**config.mk**
```make
export PLATFORM = asap7
export DESIGN_NAME = score_keeper
export DESIGN_NICKNAME = d
export VERILOG_FILES = /design/src/rtl/score_keeper.sv
export SDC_FILE = /design/constraint.sdc
export NUM_CORES = 1
export LEC_CHECK = 0
export BUFFER_PORTS_ARGS = -buffer_cell BUFx2_ASAP7_75t_R
export CELL_PAD_IN_SITES_DETAIL_PLACEMENT = 1
export CELL_PAD_IN_SITES_GLOBAL_PLACEMENT = 1
export CORE_MARGIN = 1.5
export CORE_UTILIZATION = 44
export CORNER = BC
export CTS_BUF_LIST = BUFx16f_ASAP7_75t_R
export DETAILED_ROUTE_END_ITERATION = 10
export GPL_ROUTABILITY_DRIVEN = 0
export PLACE_DENSITY_LB_ADDON = 0.1
export REMOVE_ABC_BUFFERS = 1
export SYNTH_ARGS = -nofsm -noshare
export SYNTH_HDL_FRONTEND = slang
export SYNTH_SLANG_ARGS = --single-unit
```
**constraint.sdc**
```tcl
# times in ps, capacitances in fF
create_clock -name clk -period 550 [get_ports clk]
set_input_delay 27.5 -clock clk [delete_from_list [all_inputs] [get_ports clk]]
set_output_delay 27.5 -clock clk [all_outputs]
set_load 2 [all_outputs]
```
**src/rtl/score_keeper.sv**
```systemverilog
// -----------------------------------------------------------------------------
// score_keeper
//   Game score keeper. Qualified game ticks are divided down by TICK_DIV and
//   each divider wrap adds one point to a packed-BCD score (ripple carry,
//   saturating at all nines). Every 100-point crossing pulses milestone and
//   bumps a saturating speed level. An optional high-score register captures
//   the score at game_over when it beats the stored best.
//
//   Optional feature macro: SCORE_KEEPER_HIGH_SCORE_EN
//     defined   -> high_score register, compare and new_high pulse present
//     undefined -> high_score and new_high tied to 0, no compare logic
//
// Parameters
//   NUM_DIGITS  number of BCD score digits (3..8)
//   TICK_DIV    qualified ticks per score increment (1..15)
//   LEVEL_W     width of the level counter
//
// Ports
//   clk          in   rising-edge clock
//   rst          in   synchronous active-high reset
//   game_start   in   one-cycle pulse, starts a new run (clears score/level/divider)
//   game_over    in   one-cycle pulse, ends the run (high-score compare)
//   game_frozen  in   level; while high, game ticks are ignored
//   game_tick    in   one-cycle pulse at the game rate
//   score        out  current score, packed BCD, digit 0 in [3:0]
//   high_score   out  best score since reset, packed BCD
//   level        out  speed level, +1 per 100 points, saturating
//   milestone    out  one-cycle pulse on each 100-point crossing
//   new_high     out  one-cycle pulse when high_score is replaced
// -----------------------------------------------------------------------------
module score_keeper #(
  parameter int NUM_DIGITS = 5,
  parameter int TICK_DIV   = 1,
  parameter int LEVEL_W    = 3
) (
  input  logic                    clk,
  input  logic                    rst,
  input  logic                    game_start,
  input  logic                    game_over,
  input  logic                    game_frozen,
  input  logic                    game_tick,
  output logic [4*NUM_DIGITS-1:0] score,
  output logic [4*NUM_DIGITS-1:0] high_score,
  output logic [LEVEL_W-1:0]      level,
  output logic                    milestone,
  output logic                    new_high
);

  localparam int SW = 4 * NUM_DIGITS;

  logic [3:0]    div_cnt;
  logic          qual_tick;
  logic          div_wrap;
  logic [SW-1:0] score_inc;
  logic          all_nine;
  logic          carry;

  // game_start wins over a tick in the same cycle; frozen suppresses ticks.
  assign qual_tick = game_tick & ~game_frozen & ~game_start;
  assign div_wrap  = qual_tick && (div_cnt == 4'(TICK_DIV - 1));

  // Ripple-carry BCD +1. A nine rolls to zero and passes the carry on; the
  // first digit below nine absorbs it. all_nine flags the saturated score.
  always_comb begin
    score_inc = score;
    carry     = 1'b1;
    all_nine  = 1'b1;
    for (int d = 0; d < NUM_DIGITS; d++) begin
      if (score[4*d +: 4] != 4'd9) all_nine = 1'b0;
      if (carry) begin
        if (score[4*d +: 4] == 4'd9) begin
          score_inc[4*d +: 4] = 4'd0;
        end else begin
          score_inc[4*d +: 4] = score[4*d +: 4] + 4'd1;
          carry = 1'b0;
        end
      end
    end
  end

  // Score, level, divider and milestone.
  always_ff @(posedge clk) begin
    if (rst) begin
      score     <= '0;
      level     <= '0;
      div_cnt   <= 4'd0;
      milestone <= 1'b0;
    end else begin
      milestone <= 1'b0;
      if (game_start) begin
        score   <= '0;
        level   <= '0;
        div_cnt <= 4'd0;
      end else if (qual_tick) begin
        if (div_wrap) begin
          div_cnt <= 4'd0;
          // At all nines the score holds: no wrap and no milestone.
          if (!all_nine) begin
            score <= score_inc;
            if (score_inc[7:0] == 8'h00) begin
              milestone <= 1'b1;
              if (level != {LEVEL_W{1'b1}}) level <= level + LEVEL_W'(1);
            end
          end
        end else begin
          div_cnt <= div_cnt + 4'd1;
        end
      end
    end
  end

`ifdef SCORE_KEEPER_HIGH_SCORE_EN
  // With every digit held in 0..9, a plain unsigned compare of the packed
  // vectors orders BCD values correctly. The compare sees the registered
  // score, i.e. the value before any same-cycle clear or increment.
  // new_high is forced low on the cycle after a pulse so back-to-back
  // game_over pulses cannot hold it high for two cycles.
  always_ff @(posedge clk) begin
    if (rst) begin
      high_score <= '0;
      new_high   <= 1'b0;
    end else begin
      new_high <= 1'b0;
      if (game_over && (score > high_score)) begin
        high_score <= score;
        new_high   <= ~new_high;
      end
    end
  end
`else
  logic unused_game_over;
  assign unused_game_over = game_over;
  assign high_score       = '0;
  assign new_high         = 1'b0;
`endif

endmodule

```
### Yosys cells after proc, flatten, opt, wreduce, memory -nomap -nowiden

Index checks and enable logic that the tools add are counted.

* register bits: 28
* input port bits: 6
* word-level logic and storage cells: 62
* output and inout bits: 45

* add/sub/neg operators: 7
* bitwise gates (word level): 7
* reductions and logical operators: 10
* equality and inequality tests: 11
* mux-type cells: 20

Operator list (number)
* 4-bit 2-to-1 mux: 7
* 4-bit by 1-bit adder with 4-bit output (second input constant): 6
* 4-bit == test (second input constant): 5
* 4-bit != test (second input constant): 5
* 1-bit 2-to-1 mux: 13
* 4-bit AND reduction: 3
* 8-bit logical NOT: 1
* 1-bit NOT: 5
* 5-bit AND reduction: 1
* 5-bit OR reduction: 1
* 4-bit logical NOT: 1
* 3-bit by 1-bit adder with 3-bit output (second input constant): 1
* 3-bit != test (second input constant): 1
* 3-bit AND reduction: 1
* 1-bit AND: 2
* 2-bit OR reduction: 1
* 1-bit logical AND: 1

### Longest topological paths before layout

Gate-level depths: netlist of the first run.

* depth in word-level cells: 8
* gate-level depth with buffers: 8
* mapped depth without buffers: 6

### Least setup slack after synthesis of the first run

No wires, ideal clock.

* kind: reg2reg
* from: reg score[2]
* to: reg score[15]
* arrival: 221.7 ps
* library setup time: 14.9 ps
* stages on the path, launching flop included: 7
* clock period less this slack: 236.6 ps
* path buffers: 0
* setup slack: 313.4 ps
* data required time: 535.1 ps
* cell sequence: DFFHQNx1 -> INVx3 -> OR5x1 -> OR3x2 -> OR4x2 -> OR4x1 -> AOI21x1

* word-level cells in the longest chain between the ends: 8
* elaborated cells between the ends (all ways): 12
* classes of those cells: 2 x eq/ne; 8 x mux; 1 x bitwise; 1 x reduce/logical

Ends and longest elaborated chain
* start, declared: RTL line 42 `output logic [4*NUM_DIGITS-1:0] score,`
* start signal, assigned: RTL line 99 `score <= score_inc;`
* 4-bit != test: RTL line 69 `if (score[4*d +: 4] != 4'd9) all_nine = 1'b0;`
* 1-bit 2-to-1 mux (5 in series): RTL line 69
* 1-bit NOT (no line)
* 4-bit AND reduction (no line) (*)

Every way passes the cells marked *; elsewhere a longest branch is shown, timed or not.
A chain may end at the register's enable or synchronous reset.

### Worst setup path after layout of the first run

* from: reg score[1]
* to: reg score[15]

The elaborated chain is that of the path after synthesis.

==> flow_metrics.env, run 1 <==
export IMPL_status="finished clean"
export IMPL_min_path_type="in2reg"
export IMPL_r2r_start="score[1]"
export IMPL_diodes=0
export IMPL_hold_viol_final=0
export IMPL_die_y_um=10.6
export IMPL_finalCritPeriodShare_pct=46.3
export IMPL_yosysSeqAreaShare_pct=31.9
export IMPL_critPathBufInv=1
export IMPL_whs_endpoint="milestone"
export IMPL_grt_setup_unrepaired="no"
export IMPL_grt_usage_pct=5.83
export IMPL_end_kind="flop"
export IMPL_io_pins=51
export IMPL_grt_ovfl_total=0
export IMPL_synth_comb_area_leader="simple AND/OR/NAND/NOR gates"
export IMPL_ir_drop_uv=1740
export IMPL_initial_utilization_pct=46.1
export IMPL_layout_common_cells="DFFHQNx1 (28), BUFx2 (28), INVx1 (21), TIELOx1 (21), OA21x2 (13)"
export IMPL_p_int_mw=0.130
export IMPL_leakage_nw=18.3
export IMPL_ys_ff_latch=28
export IMPL_crit_type="reg2reg"
export IMPL_drtPass1Iterations=3
export IMPL_dp_hpwl_um=402
export IMPL_synth_adder_area_share_pct=0
export IMPL_setup_viol=0
export IMPL_ys_warnings_count=1
export IMPL_wirelength_um=521
export IMPL_switching_share_pct=21.1
export IMPL_postSynthCellCount=215
export IMPL_ff2ff_setup_slack_ps=295
export IMPL_drc=0
export IMPL_synth_xor_area_share_pct=4.38
export IMPL_cts_setup_buffers=0
export IMPL_synth_area_per_cell_um2=0.119
export IMPL_finClkSkew_ps=1.73
export IMPL_fin_tns_setup_ps=0
export IMPL_cpMaxStageDelayCell="DFFHQNx1"
export IMPL_syn_area_um2=25.6
export IMPL_crit_chain="INVx8, OR5x1, OR3x2, OR4x2, OR4x1, AOI21x1"
export IMPL_grt_pass1_vias=1850
export IMPL_worstPathArrival_ps=274
export IMPL_cts_hold_buf=0
export IMPL_pwr_share_comb_pct=5.5
export IMPL_async_flop_share_pct=0
export IMPL_min_period_ps=255
export IMPL_ant_nets=0
export IMPL_n_fill_cell=420
export IMPL_area_growth_pct=12.9
export IMPL_holdCritStartpoint="rst"
export IMPL_r2r_cells=6
export IMPL_hold_path_depth=2
export IMPL_synth_compound_area_share_pct=19.0
export IMPL_layout_drive_gt1_share_pct=37.0
export IMPL_slew_limit_headroom_pct=62.0
export IMPL_vias=1895
export IMPL_yosys_area_share_simple_pct=30.9
export IMPL_worstMarginPinSlew_ps=122
export IMPL_power_density_nw_per_um2=5700
export IMPL_core_rowCount=27
export IMPL_clkTransAtPathRegs_ps=9
export IMPL_power_frac_clock_pct=47.0
export IMPL_startpoint_type="flop"
export IMPL_drt_iter0_drc=22
export IMPL_insertion_delay_ps=29
export IMPL_drv_cap=0
export IMPL_slew_violations=0
export IMPL_post_place_cells=289
export IMPL_cts_resized=0
export IMPL_via_per_inst=6.49
export IMPL_die_w_um=10.6
export IMPL_crit_family="simple AND/OR/NAND/NOR gates"
export IMPL_max_freq_ghz=3.93
export IMPL_switchingPower_mw=0.0348
export IMPL_core_um2=55.5
export IMPL_slowest_delay_ps=68
export IMPL_nets=246
export IMPL_clock_sinks=28
export IMPL_yosysUniqueCellTypes=35
export IMPL_post_drt_wl_per_cell_um=1.78
export IMPL_numCtsBuffers=3
export IMPL_worst_path_max_fanout=9
export IMPL_clock_root_buffer="BUFx16f"
export IMPL_fin_cells=292
export IMPL_seqPwrFrac_pct=47.4
export IMPL_htreeDepth=1
export IMPL_port_buffers=28
export IMPL_grt_max_degree=26
export IMPL_grt_pass1_wl_um=860
export IMPL_dieArea_um2=113
export IMPL_clock_path_buffers=2
export IMPL_synth_top_flop_cell="DFFHQNx1"
export IMPL_worstPathRequired_ps=570
export IMPL_cts_tree="built"
export IMPL_reg2reg_to="score[15]"
per-layer routing:
metal / part of all wire, % / wire length, um / track usage [%]
M2: 40 / 209 / 12.6
M5: 3.8 / 20 / 1.72
M3: 47 / 244 / 11.3
M6: 0 / 0 / 0
M4: 8.8 / 46 / 2.67
M7: 0 / 0 / 0
power by group through the flow:
stage | Sequential, mW | Clock (mW) | Combinational (mW)
after global placement | 0.0802 | 0 | 0.00893
after CTS | 0.0782 | 0.0783 | 0.00898
final | 0.0781 | 0.0775 | 0.00913
after detailed placement | 0.0802 | 0 | 0.00893
after global routing | 0.0780 | 0.0800 | 0.00978
after floorplan | 0.0801 | 0 | 0.00701
worst max-delay path by stage:
stage	startpoint	cells after the start	end
after floorplan	score[1]	6	score[15]
after global placement	score[1]	6	score[15]
after detailed placement	score[1]	6	score[15]
after CTS	score[1]	6	score[15]
after global routing	score[1]	6	score[15]
final	score[1]	6	score[15]
registers in the layout, summed over array words and instances (netlist names):
register   flops
score         20
div_cnt        4
level          3
milestone      1
layout make-up:
| type | instances | area (um^2) | share of cell area (%) |
|---|---|---|---|
| tie | 21 | 0.919 | 3.18 |
| inverter | 27 | 1.37 | 4.74 |
| sequential | 28 | 8.16 | 28.2 |
| tap | 54 | 1.57 | 5.45 |
| clock buffer | 3 | 0.962 | 3.33 |
| multi-input combinational | 131 | 13.9 | 48.0 |
| timing repair buffer | 28 | 2.04 | 7.06 |
cells in the mapped netlist (3+ instances only):
library cell | n | area [um^2]
DFFHQNx1 | 28 | 8.16
BUFx2 | 25 | 1.82
INVx1 | 21 | 0.919
OA21x2 | 13 | 1.33
AND2x2 | 11 | 0.962
OR3x1 | 11 | 0.962
AND4x1 | 10 | 1.02
OA211x2 | 10 | 1.17
AND3x1 | 8 | 0.700
AO21x1 | 8 | 0.700
OR4x1 | 8 | 0.816
AOI21x1 | 6 | 0.700
NOR2x1 | 6 | 0.525
AND5x1 | 5 | 0.583
XNOR2x2 | 5 | 0.802
INVx2 | 4 | 0.233
NAND2x1 | 4 | 0.350
OAI21x1 | 4 | 0.467
OR2x2 | 4 | 0.350
OR5x1 | 4 | 0.467
OR4x2 | 3 | 0.350
metrics by stage:
step | utilization [%] | setup WS, ps | hold WS, ps | instance area, um^2 | power [mW]
2_1_floorplan | - | 307 | 23.9 | 24.3 | 0.0871
3_3_place_gp | 50.4 | 295 | 38.9 | 27.9 | 0.0891
3_5_place_dp | 50.4 | 295 | 40.0 | 27.9 | 0.0891
4_1_cts | 52.1 | 296 | 8.32 | 28.9 | 0.165
5_1_grt | 52.1 | 288 | 8.95 | 28.9 | 0.168
6_report | 52.1 | 295 | 8.66 | 28.9 | 0.165
logic make-up (layout without fill, tap and decap cells):
kind of cell / Yosys count / count (layout)
AOI/OAI and AO/OA: 44 / 44
xor gates and xnor gates: 7 / 7
buffers and inverters: 55 / 58
DFF: 28 / 28
other: 1 / 21
and+or+nand+nor: 80 / 80
worst register-to-register path, stage delays in order (launching register included):
cell and delay (ps):
DFFHQNx1 68, INVx8 12, OR5x1 45, OR3x2 35, OR4x2 42, OR4x1 33, AOI21x1 10
Note: power is estimated with default switching activity, not from simulation.
==> run 2, diff against run 1 <==
--- a/config.mk
+++ b/config.mk
@@ -9,7 +9,7 @@
 export CELL_PAD_IN_SITES_DETAIL_PLACEMENT = 1
 export CELL_PAD_IN_SITES_GLOBAL_PLACEMENT = 1
 export CORE_MARGIN = 1.5
-export CORE_UTILIZATION = 44
+export CORE_UTILIZATION = 41
 export CORNER = BC
 export CTS_BUF_LIST = BUFx16f_ASAP7_75t_R
 export DETAILED_ROUTE_END_ITERATION = 10
==> constraint.sdc (replaced) <==
# times in ps, capacitances in fF
create_clock -name clk -period 240 [get_ports clk]
set_input_delay 12 -clock clk [delete_from_list [all_inputs] [get_ports clk]]
set_output_delay 12 -clock clk [all_outputs]
set_load 2 [all_outputs]
==> run 2 against run 1 <==
  * First-iteration DRC count rose to 3.3 times the previous value
  * Fmax grew 12%
  * Non-clock buffer count increased by 12
  * Total power grew 130%
  * Sequential cell count stayed put
  * Setup slack lost 280 ps
  * Critical path depth stayed put
  * Die area grew 5.2%
  * Clock-buffer cell count is the same
  * Via count increased by 4.0%
  * Final cell count rose by 5.1%
  * Combinational power rose to 2.5 times the previous value
  * Critical path type unchanged
  * Largest power group is now the clock network
==> flow_metrics.env, run 2 (synthesized netlist as in run 1, its figures left out) <==
export IMPL_grt_pass1_wl_um=912
export IMPL_fin_cells=307
export IMPL_min_period_ps=228
export IMPL_drv_cap=0
export IMPL_ir_drop_uv=4000
export IMPL_dp_hpwl_um=434
export IMPL_crit_type="reg2reg"
export IMPL_grt_ovfl_total=0
export IMPL_clkTransAtPathRegs_ps=10
export IMPL_final_common_cell="BUFx2"
export IMPL_vias=1971
export IMPL_worstPathArrival_ps=254
export IMPL_r2r_cells=6
export IMPL_finalCritPeriodShare_pct=94.8
export IMPL_wl_m3_um=248
export IMPL_worstPathRequired_ps=267
export IMPL_drc=0
export IMPL_reg_largest_list="score (20), div_cnt (4), level (3)"
export IMPL_insertion_delay_ps=30
export IMPL_end_kind="flop"
export IMPL_regMostFlops="score"
export IMPL_ant_nets=0
export IMPL_wl_m4_um=40
export IMPL_n_fill_cell=451
export IMPL_layout_common_cells="BUFx2 (29), DFFHQNx1 (28), INVx1 (21), TIELOx1 (21), OA21x2 (13)"
export IMPL_final_area_um2=30.1
export IMPL_critPathLaunch="score[1]"
export IMPL_min_path_type="in2reg"
export IMPL_largest_register_ffs=20
export IMPL_grt_max_degree=17
export IMPL_hold_path_depth=3
export IMPL_clock_sinks=28
export IMPL_worst_path_max_fanout=6
export IMPL_hold_viol_final=0
export IMPL_layout_drive_gt1_share_pct=40.2
export IMPL_multiInputGateArea_um2=13.9
export IMPL_wirelength_um=550
export IMPL_clock_path_buffers=2
export IMPL_m2Wirelength_um=245
export IMPL_via_per_inst=6.42
export IMPL_r2r_start="score[1]"
export IMPL_cts_resized=0
export IMPL_cpMaxStageDelayCell="DFFHQNx1"
export IMPL_initial_utilization_pct=43.0
export IMPL_grt_usage_pct=5.69
export IMPL_seqCellArea_um2=8.16
export IMPL_dp_slack_ps=10.2
export IMPL_holdCritStartpoint="rst"
export IMPL_fin_tns_setup_ps=0
export IMPL_die_w_um=10.9
export IMPL_numCtsBuffers=3
export IMPL_final_util_pct=50.4
export IMPL_post_place_cells=302
export IMPL_slew_limit_headroom_pct=74.7
export IMPL_power_density_nw_per_um2=12700
export IMPL_setup_viol=0
export IMPL_crit_chain="INVx8, OR5x1, OR3x2, OR4x2, OR4x1, AND3x2"
export IMPL_io_pins=51
export IMPL_drt_iter0_drc=73
export IMPL_finClkSkew_ps=2.15
export IMPL_setup_ws_ps=12.4
export IMPL_drtPass1Iterations=3
export IMPL_cts_tree="built"
export IMPL_grt_pass1_vias=1913
export IMPL_startpoint_type="flop"
export IMPL_clock_root_buffer="BUFx16f"
export IMPL_max_freq_ghz=4.39
export IMPL_diodes=0
export IMPL_core_um2=59.6
export IMPL_worstMarginPinSlew_ps=80.8
export IMPL_port_buffers=28
export IMPL_dieArea_um2=119
export IMPL_htreeDepth=1
export IMPL_post_drt_wl_per_cell_um=1.79
export IMPL_slew_violations=0
export IMPL_die_y_um=10.9
export IMPL_status="finished clean"
export IMPL_nets=258
export IMPL_leakage_nw=19.9
export IMPL_dpl_instance_area_um2=29.0
export IMPL_slowest_delay_ps=57
export IMPL_core_rowCount=28
export IMPL_area_growth_pct=17.4
export IMPL_grt_setup_unrepaired="no"
## run 2: changes by cell type in the layout (fill, tap and decap cells not counted), sizes merged
cell / change
INV: +1
BUF: +12
## run 2: path summary, 6_finish.rpt
check | endpoint | slack, ps
worst max-delay path | score[14] | 12
worst min-delay path | milestone | 3
worst max register to register | score[14] | 12
worst min register to register | level[0] | 44
## run 2: metal layers
metal	up-vias	share of wire, %	track usage [%]
M2	1070	45	13.1
M7	-	0	0
M6	0	0	0
M5	0	2.9	1.58
M3	86	45	10.8
M1	792	-	-
M4	23	7.3	2.19
## run 2: cell type report
| type | count | share of cell area (%) |
|---|---|---|
| tie cells | 21 | 3.06 |
| inverters | 27 | 4.56 |
| well taps | 56 | 5.43 |
| clock buffers | 3 | 3.20 |
| multi-input cells | 131 | 46.2 |
| clock inverters | 1 | 0.194 |
| flip-flops and latches | 28 | 27.2 |
| repair buffers | 40 | 10.2 |
## run 2: per-stage QoR
step | total power, mW | hold slack, ps
after floorplan | 0.200 | 8.40
after global placement | 0.205 | 23.3
after detailed placement | 0.205 | 23.6
after CTS | 0.385 | 2.64
after global routing | 0.392 | 3.33
final | 0.383 | 3.46
## run 2: what timing repair did
| action | in CTS | in global routing |
|---|---|---|
| setup buffers | 0 | 0 |
| endpoints found under the hold margin | 1 | 0 |
| hold buffers | 1 | 0 |
## run 2: critical path, delay by kind of cell (launching register included)
kind	cells	cell delay, ps
AND/OR/NAND/NOR	5	157
flip-flops	1	57
buffers and inverters	1	9
## run 2: power breakdown
group | switching (mW) | internal, mW
Combinational | 0.0163 | 0.00674
Sequential | 0.000729 | 0.177
Clock | 0.0660 | 0.116
==> run 3, diff against run 2 <==
--- a/config.mk
+++ b/config.mk
@@ -9,7 +9,7 @@
 export CELL_PAD_IN_SITES_DETAIL_PLACEMENT = 1
 export CELL_PAD_IN_SITES_GLOBAL_PLACEMENT = 1
 export CORE_MARGIN = 1.5
-export CORE_UTILIZATION = 41
+export CORE_UTILIZATION = 35
 export CORNER = BC
 export CTS_BUF_LIST = BUFx16f_ASAP7_75t_R
 export DETAILED_ROUTE_END_ITERATION = 10
==> run 3 against run 2 <==
  * Fmax is 2.7% lower
  * Setup slack got worse by 6.4 ps
  * Die area rose by 12%
  * Routed wire length up 1.3%
  * Largest cell class unchanged
  * Highest routed layer unchanged
==> flow_metrics.env, run 3 (synthesized netlist as in run 1, its figures left out) <==
export IMPL_r2r_start="score[1]"
export IMPL_setup_ws_ps=6.02
export IMPL_holdCritStartpoint="rst"
export IMPL_core_rowCount=31
export IMPL_slew_violations=0
export IMPL_critPathLaunch="score[1]"
export IMPL_timing_hold_ws_ps=3.90
export IMPL_switching_share_pct=20.8
export IMPL_cts_tree="built"
export IMPL_hold_viol_final=0
export IMPL_die_w_um=11.6
export IMPL_worstMarginPinSlew_ps=89.3
export IMPL_slowest_delay_ps=53
export IMPL_via_per_inst=6.15
export IMPL_dp_hpwl_um=443
export IMPL_switchingPower_mw=0.0787
export IMPL_nets=259
export IMPL_min_path_type="in2reg"
export IMPL_reg_largest_list="score (20), div_cnt (4), level (3)"
export IMPL_ant_nets=0
export IMPL_vias=1924
export IMPL_post_drt_wl_per_cell_um=1.78
export IMPL_cts_hold_buf=1
export IMPL_insertion_delay_ps=29
export IMPL_largest_register_ffs=20
export IMPL_cts_setup_buffers=0
export IMPL_drtPass1Iterations=2
export IMPL_layout_common_cells="BUFx2 (29), DFFHQNx1 (28), INVx1 (21), TIELOx1 (21), OA21x2 (13)"
export IMPL_dpl_instance_area_um2=29.2
export IMPL_cts_resized=0
export IMPL_pwr_share_comb_pct=6.1
export IMPL_min_period_ps=234
export IMPL_max_freq_ghz=4.27
export IMPL_grt_max_degree=18
export IMPL_seqPwrFrac_pct=47.3
export IMPL_cpMaxStageDelayCell="DFFHQNx1"
export IMPL_clock_path_buffers=2
export IMPL_power_mw=0.378
export IMPL_drc=0
export IMPL_htreeDepth=1
export IMPL_core_um2=71.4
export IMPL_final_area_um2=30.3
export IMPL_startpoint_type="flop"
export IMPL_drv_cap=0
export IMPL_fin_cells=313
export IMPL_layout_drive_gt1_share_pct=40.2
export IMPL_dieArea_um2=133
export IMPL_dp_slack_ps=5.09
export IMPL_numCtsBuffers=3
export IMPL_fin_tns_setup_ps=0
export IMPL_regMostFlops="score"
export IMPL_power_frac_clock_pct=46.6
export IMPL_clkTransAtPathRegs_ps=10
export IMPL_clock_root_buffer="BUFx16f"
export IMPL_drt_iter0_drc=38
export IMPL_crit_type="reg2reg"
export IMPL_area_growth_pct=18.2
export IMPL_port_buffers=28
export IMPL_finalCritPeriodShare_pct=97.5
export IMPL_grt_ovfl_total=0
export IMPL_final_common_cell="BUFx2"
export IMPL_power_density_nw_per_um2=12500
export IMPL_clock_sinks=28
export IMPL_initial_utilization_pct=35.9
export IMPL_worstPathArrival_ps=254
export IMPL_grt_setup_unrepaired="no"
export IMPL_die_y_um=11.6
export IMPL_diodes=0
export IMPL_worst_path_max_fanout=6
export IMPL_grt_pass1_wl_um=902
export IMPL_grt_usage_pct=5.05
export IMPL_post_place_cells=309
export IMPL_end_kind="flop"
export IMPL_p_int_mw=0.299
export IMPL_io_pins=51
export IMPL_slew_limit_headroom_pct=72.1
export IMPL_wirelength_um=557
export IMPL_final_util_pct=42.4
export IMPL_finClkSkew_ps=1.59
export IMPL_worstPathRequired_ps=260
export IMPL_setup_viol=0
export IMPL_leakage_nw=19.9
export IMPL_grt_pass1_vias=1894
export IMPL_ir_drop_uv=3490
export IMPL_status="finished clean"
export IMPL_crit_chain="INVx8, OR5x1, OR3x2, OR4x2, OR4x1, AOI21x1"
==> run 3: cell types whose count changed in the layout (fill, tap and decap cells not counted), sizes merged <==
| cell | change |
|---|---|
| INV | -1 |
| BUF | +1 |
==> run 3: path summary, 6_finish.rpt <==
kind | endpoint | slack, ps | depth (start not counted)
max | score[15] | 6 | 6
min reg2reg | level[0] | 44 | 1
max reg2reg | score[15] | 6 | 6
min | milestone | 4 | 3
==> run 3: area by class of cell <==
type	instances	area (um^2)
well taps	62	1.81
inverters	27	1.37
tie cells	21	0.919
clock buffers	3	0.962
fillers	500	41.1
repair buffers	41	3.16
multi-input cells	131	13.9
flip-flops and latches	28	8.16
==> run 3: power by group through the flow <==
stage | Combinational [mW] | Sequential [mW] | Clock (mW)
after floorplan | 0.0160 | 0.184 | 0
after global placement | 0.0222 | 0.183 | 0
after detailed placement | 0.0223 | 0.183 | 0
after CTS | 0.0226 | 0.179 | 0.179
after global routing | 0.0246 | 0.178 | 0.184
final | 0.0230 | 0.179 | 0.176
==> run 3: worst max-delay path: cells and delay by family (launching register included) <==
family | cells | cell delay, ps
buffers and inverters | 1 | 8
DFF | 1 | 53
and+or+nand+nor | 4 | 150
AOI/OAI and AO/OA | 1 | 11
==> run 3: per-layer routing <==
metal	GRT usage [%]	routed length [um]
M7	0	0
M6	0	0
M5	1.10	12
M4	2.16	53
M3	9.44	238
M2	11.9	253
